File: src/rtl/tile_map_renderer.sv
// tile_map_renderer
//   Pixel-generation stage for the robot playfield. It looks up a
//   20x15 map of 32x32-pixel tiles in a double-buffered map, converts
//   the tile codes to 3-bit RGB, and delays the raw syncs so that they
//   stay aligned with the colour output. Game logic writes the back bank.
//   A requested bank swap is applied at the start of vertical blanking.
//
// Ports
//   clock_50            system clock, rising edge
//   reset_key           synchronous active-high reset
//   p_tick              pixel-enable strobe; the pipeline only advances on it
//   pixel_x, pixel_y    current pixel coordinates from the sync generator
//   video_on            high inside the 640x480 active area
//   hsync_in, vsync_in  raw sync pulses (active low)
//   wr_en, wr_col,
//   wr_row, wr_code     back-bank tile write port (col 0..19, row 0..14)
//   swap_req            one-cycle request to swap front and back banks
//   swap_done           one-cycle pulse when the swap takes effect
//   vga_hs, vga_vs      syncs delayed to match rgb
//   rgb                 {R,G,B} pixel colour
module tile_map_renderer (
    input  logic       clock_50,
    input  logic       reset_key,
    input  logic       p_tick,
    input  logic [9:0] pixel_x,
    input  logic [9:0] pixel_y,
    input  logic       video_on,
    input  logic       hsync_in,
    input  logic       vsync_in,
    input  logic       wr_en,
    input  logic [4:0] wr_col,
    input  logic [3:0] wr_row,
    input  logic [2:0] wr_code,
    input  logic       swap_req,
    output logic       swap_done,
    output logic       vga_hs,
    output logic       vga_vs,
    output logic [2:0] rgb
);

    typedef enum logic {IDLE, PENDING} swap_state_t;

    localparam int unsigned MAP_SIZE = 300;

    // row*20 + col, computed with shifts and adds
    function automatic logic [8:0] map_addr(input logic [4:0] col, input logic [3:0] row);
        logic [8:0] r;
        r = {5'd0, row};
        return (r << 4) + (r << 2) + {4'd0, col};
    endfunction

    // ---------------------------------------------------------------
    // Tile map banks (not cleared by reset)
    // ---------------------------------------------------------------
    logic [2:0] bank0 [0:MAP_SIZE-1];
    logic [2:0] bank1 [0:MAP_SIZE-1];

    logic       front_sel;
    logic       wr_ok;
    logic [8:0] wr_addr;

    assign wr_ok   = wr_en && (wr_col <= 5'd19) && (wr_row <= 4'd14);
    assign wr_addr = map_addr(wr_col, wr_row);

    // Writes go to the bank that is not displayed. On the swap cycle,
    // front_sel still holds its old value, so such a write lands in the
    // bank that is about to become front.
    always_ff @(posedge clock_50) begin
        if (wr_ok) begin
            if (front_sel) bank0[wr_addr] <= wr_code;
            else           bank1[wr_addr] <= wr_code;
        end
    end

    // ---------------------------------------------------------------
    // Swap FSM
    // ---------------------------------------------------------------
    swap_state_t state, state_next;
    logic        vblank_edge;
    logic        do_swap;

    assign vblank_edge = p_tick && (pixel_x == 10'd0) && (pixel_y == 10'd480);

    always_comb begin
        state_next = state;
        do_swap    = 1'b0;
        case (state)
            IDLE: begin
                // A request on the vblank-edge cycle only arms the FSM. It is
                // applied at the next frame's vblank.
                if (swap_req) state_next = PENDING;
            end
            PENDING: begin
                if (vblank_edge) begin
                    state_next = IDLE;
                    do_swap    = 1'b1;
                end
            end
            default: state_next = IDLE;
        endcase
    end

    always_ff @(posedge clock_50) begin
        if (reset_key) begin
            state     <= IDLE;
            front_sel <= 1'b0;
            swap_done <= 1'b0;
        end else begin
            state     <= state_next;
            swap_done <= do_swap;
            if (do_swap) front_sel <= ~front_sel;
        end
    end

    // ---------------------------------------------------------------
    // Pixel pipeline (advances only on p_tick)
    // ---------------------------------------------------------------
    logic [8:0] s1_addr;
    logic       s1_in_map;
    logic [4:0] s1_off_x, s1_off_y;
    logic       s1_video_on, s1_hs, s1_vs;

    logic [2:0] s2_code;
    logic [4:0] s2_off_x, s2_off_y;
    logic       s2_video_on, s2_hs, s2_vs;

    always_ff @(posedge clock_50) begin
        if (reset_key) begin
            s1_addr     <= '0;
            s1_in_map   <= 1'b0;
            s1_off_x    <= '0;
            s1_off_y    <= '0;
            s1_video_on <= 1'b0;
            s1_hs       <= 1'b1;
            s1_vs       <= 1'b1;
            s2_code     <= '0;
            s2_off_x    <= '0;
            s2_off_y    <= '0;
            s2_video_on <= 1'b0;
            s2_hs       <= 1'b1;
            s2_vs       <= 1'b1;
        end else if (p_tick) begin
            s1_addr     <= map_addr(pixel_x[9:5], pixel_y[8:5]);
            // Blanking coordinates can fall outside the map. Such pixels read
            // as floor (code 0) instead of indexing past the bank.
            s1_in_map   <= (pixel_x[9:5] <= 5'd19) && !pixel_y[9] && (pixel_y[8:5] <= 4'd14);
            s1_off_x    <= pixel_x[4:0];
            s1_off_y    <= pixel_y[4:0];
            s1_video_on <= video_on;
            s1_hs       <= hsync_in;
            s1_vs       <= vsync_in;

            if (!s1_in_map)     s2_code <= '0;
            else if (front_sel) s2_code <= bank1[s1_addr];
            else                s2_code <= bank0[s1_addr];
            s2_off_x    <= s1_off_x;
            s2_off_y    <= s1_off_y;
            s2_video_on <= s1_video_on;
            s2_hs       <= s1_hs;
            s2_vs       <= s1_vs;
        end
    end

    // ---------------------------------------------------------------
    // Output stage: palette lookup from the S2 registers
    // ---------------------------------------------------------------
    logic robot_rim;

    assign robot_rim = (s2_off_x < 5'd4) || (s2_off_x > 5'd27) ||
                       (s2_off_y < 5'd4) || (s2_off_y > 5'd27);

    always_comb begin
        rgb = 3'b000;
        if (s2_video_on) begin
            case (s2_code)
                3'd0:    rgb = 3'b000;
                3'd1:    rgb = 3'b111;
                3'd2:    rgb = 3'b110;
                3'd3:    rgb = 3'b010;
                3'd4:    rgb = robot_rim ? 3'b100 : 3'b001;
                default: rgb = 3'b101;
            endcase
        end
    end

    assign vga_hs = s2_hs;
    assign vga_vs = s2_vs;

endmodule

File: config.mk
export PLATFORM = asap7
export DESIGN_NAME = tile_map_renderer
export DESIGN_NICKNAME = d
export VERILOG_FILES = /design/src/rtl/tile_map_renderer.sv
export SDC_FILE = /design/constraint.sdc
export NUM_CORES = 2
export LEC_CHECK = 0
export ABC_AREA = 0
export ABC_CLOCK_PERIOD_IN_PS = 530
export BUFFER_PORTS_ARGS = -buffer_cell BUFx3_ASAP7_75t_R
export CAP_MARGIN = 20
export CORE_UTILIZATION = 50
export CORNER = TC
export DETAILED_ROUTE_END_ITERATION = 16
export PLACE_DENSITY = 0.7
export SLEW_MARGIN = 30
export SYNTH_ARGS = -nofsm -noshare
export SYNTH_HDL_FRONTEND = slang
export SYNTH_SLANG_ARGS = --single-unit
File: constraint.sdc
# times in ps, capacitances in fF
create_clock -name clock_50 -period 530 [get_ports clock_50]
set_input_delay 53 -clock clock_50 [delete_from_list [all_inputs] [get_ports clock_50]]
set_output_delay 53 -clock clock_50 [all_outputs]
set_load 5 [all_outputs]
==> results.cfg <==
[clock_tree]
clk_path_buf_depth = 3
cts_tree = built
clkSinkCount = 1843
htreeDepth = 3
clkLatencyLatePin_ps = 113
path_clk_slew_ps = 16
numCtsBuffers = 101
cts_root_buffer = BUFx16f

[sta]
slew_headroom_pct = 34.8
fin_crit_sh_pct = 101
fin_ws_ps = -7.07
tightest_slew_ps = 209
report.final.setup_viol = 2
maxSlewViolCount = 0
max_freq_mhz = 1860
finClkSkew_ps = 18.0
fin_crit_ps = 537
hold_viol_final = 0
rsz0062_at_grt = true

[synthesis]
yosysSeqAreaShare_pct = 42.2
synth_ff_type = DFFHQNx1
syn-instance-count = 10000
synthesis.nets = 10100
netlist_area_um2 = 1270
async_reset_ff_share_pct = 0
synth-seq-cells = 1843
ys_warn_count = 1
synth.distinct_cells = 45
avgSynthCellArea_um2 = 0.127

[floorplanning]
num_rows = 186
die_h_um = 52.5
start_util_pct = 50.3
die_area_um2 = 2750
pin_count = 46
die_x_um = 52.5
coreArea_um2 = 2530

[worst_setup_path]
worst_ep_arrival_time_ps = 630
critPathLaunchType = register
end_kind = register
required_ps = 623
path_max_fanout = 79
path_class = register to register

[detailed_routing]
dr_total_vias = 88800
routedWlPerCell_um = 3.06
drt_iter0_markers = 2212
drcViolationCount = 0
antenna_left = 0
vias_per_cell = 8.51
dr.pass1.iters = 6
wl_mm = 31.9

[min_path]
hold_path.class = primary input to register

[power]
max-vdd-ir-drop_mv = 3.68
leakagePower_nw = 1320
power_density_nw_per_um2 = 7410

[flow_run]
cap_violations = 0

[final_layout]
layout.nets = 9827
regArea_um2 = 538
multi_input_area_um2 = 662
final_layout_size_suffix_gt1_share_pct = 24.6
n_antenna_cell = 0
fillCellCount = 12200
area_growth_pct = 5.09
final_common_cell = AO21x1
final_core_util_pct = 52.8
final_cell_mix = AO21x1 (2,254), DFFHQNx1 (1,837), NOR2x1 (1,767)

[global_routing]
first_global_vias = 77700
grt-ovfl-total = 0
grt_use_total_pct = 13.3
grt_pass1_wl_mm = 46.3
grt_max_degree = 117

[place]
dp.final_hpwl_mm = 19.9
place_ws_ps = 8.71
portBuffers = 45
gp_congestion = 0.586

[status]
violations = setup timing
status = finished with violations
## critical path: stages (launching register included)
cell	delay [ps]
DFFHQNx3	77
BUFx6f	28
BUFx24	33
OR2x2	40
OA211x2	28
AOI211x1	15
OA221x2	43
AO21x1	32
OA211x2	38
OR4x1	42
OA211x2	45
AO22x1	29
AO32x1	30
## Yosys cell counts, drive strengths merged (11+ instances only)
cell / count / area, um2
AO33: 11 / 1.60
OR3: 83 / 7.26
OR2: 197 / 17.2
OAI22: 21 / 3.06
AOI21: 43 / 5.02
AO21: 2254 / 197
OAI21: 92 / 10.7
NOR2: 1768 / 155
OA21: 68 / 6.94
AO221: 33 / 4.81
OA211: 577 / 67.3
AOI211: 112 / 19.6
DFFHQN: 1843 / 537
AND2: 922 / 85.0
NAND2: 538 / 47.1
BUF: 728 / 55.3
OA33: 34 / 4.96
AO32: 24 / 2.80
INV: 442 / 19.4
AND3: 106 / 9.27
OR4: 68 / 6.94
## cells by family (layout without fill, tap and decap cells)
logic type	Yosys count	count (layout)	synth area share (%)
flip-flops	1843	1843	42.2
adder cells (fa/ha/maj)	9	9	0.121
XOR/XNOR	14	14	0.176
buffers and inverters	1170	1015	5.86
AO/OA/AOI/OAI	3294	3294	25.8
AND/OR/NAND/NOR	3693	3693	25.8
## routing by layer
layer	vias up	wire, um	global-route usage [%]
M1	33100	-	-
M2	49400	11800	32.3
M3	5839	15500	27.5
M4	419	3950	3.01
M5	10	651	2.03
M6	4	15	0.0111
M7	-	11	0.0219
## layout make-up
| cell class | count | area share (%) |
|---|---|---|
| repair buffers | 384 | 3.21 |
| multi-input cells | 7010 | 49.4 |
| clock buffers | 154 | 4.10 |
| flip-flops and latches | 1843 | 40.2 |
| clock inverters | 35 | 0.376 |
| well taps | 560 | 1.22 |
| inverters | 442 | 1.49 |
## where the power goes
| part | switching [mW] | internal, mW |
|---|---|---|
| registers | 0.161 | 4.50 |
| clock network | 1.54 | 2.35 |
| logic | 0.706 | 0.660 |
## registers in the layout (all words and copies together) (netlist names), 3 cells and up, named ones only
register,cells
bank1,900
s2_off_x,3
s1_addr,9
s2_off_y,3
s1_off_x,3
s2_code,3
bank0,900
s1_off_y,3
## final timing paths
| path | from | slack [ps] | end | cells after the start |
|---|---|---|---|---|
| max | register | -7 | s2_code[1] | 12 |
| min | wr_code[1] | 10 | bank1[188][1] | 3 |
| max reg2reg | register | -7 | s2_code[1] | 12 |
| min reg2reg | s2_code[0] | 63 | s2_code[0] | 1 |
## metrics by stage
stage	TNS, ps	cell area [um2]	hold slack (ps)	power, mW	instances
floorplan	0	1270	56.7	5.91	10000
global placement	0	1270	59.5	6.12	10200
detailed placement	0	1270	58.7	6.13	10200
CTS	0	1340	0.305	9.90	10400
global route	-3.03	1340	6.99	10.1	10400
finish	-9.52	1340	10.3	9.91	10400
## what timing repair did
item,in CTS,in global routing
hold endpoints to repair,172,0
gates resized for setup,1,18
gates cloned,0,1
setup buffers,0,3
pin swaps,0,10
hold buffers,56,0
endpoints found under the setup margin,1,3
No activity file was read; power rests on OpenSTA's default activity.
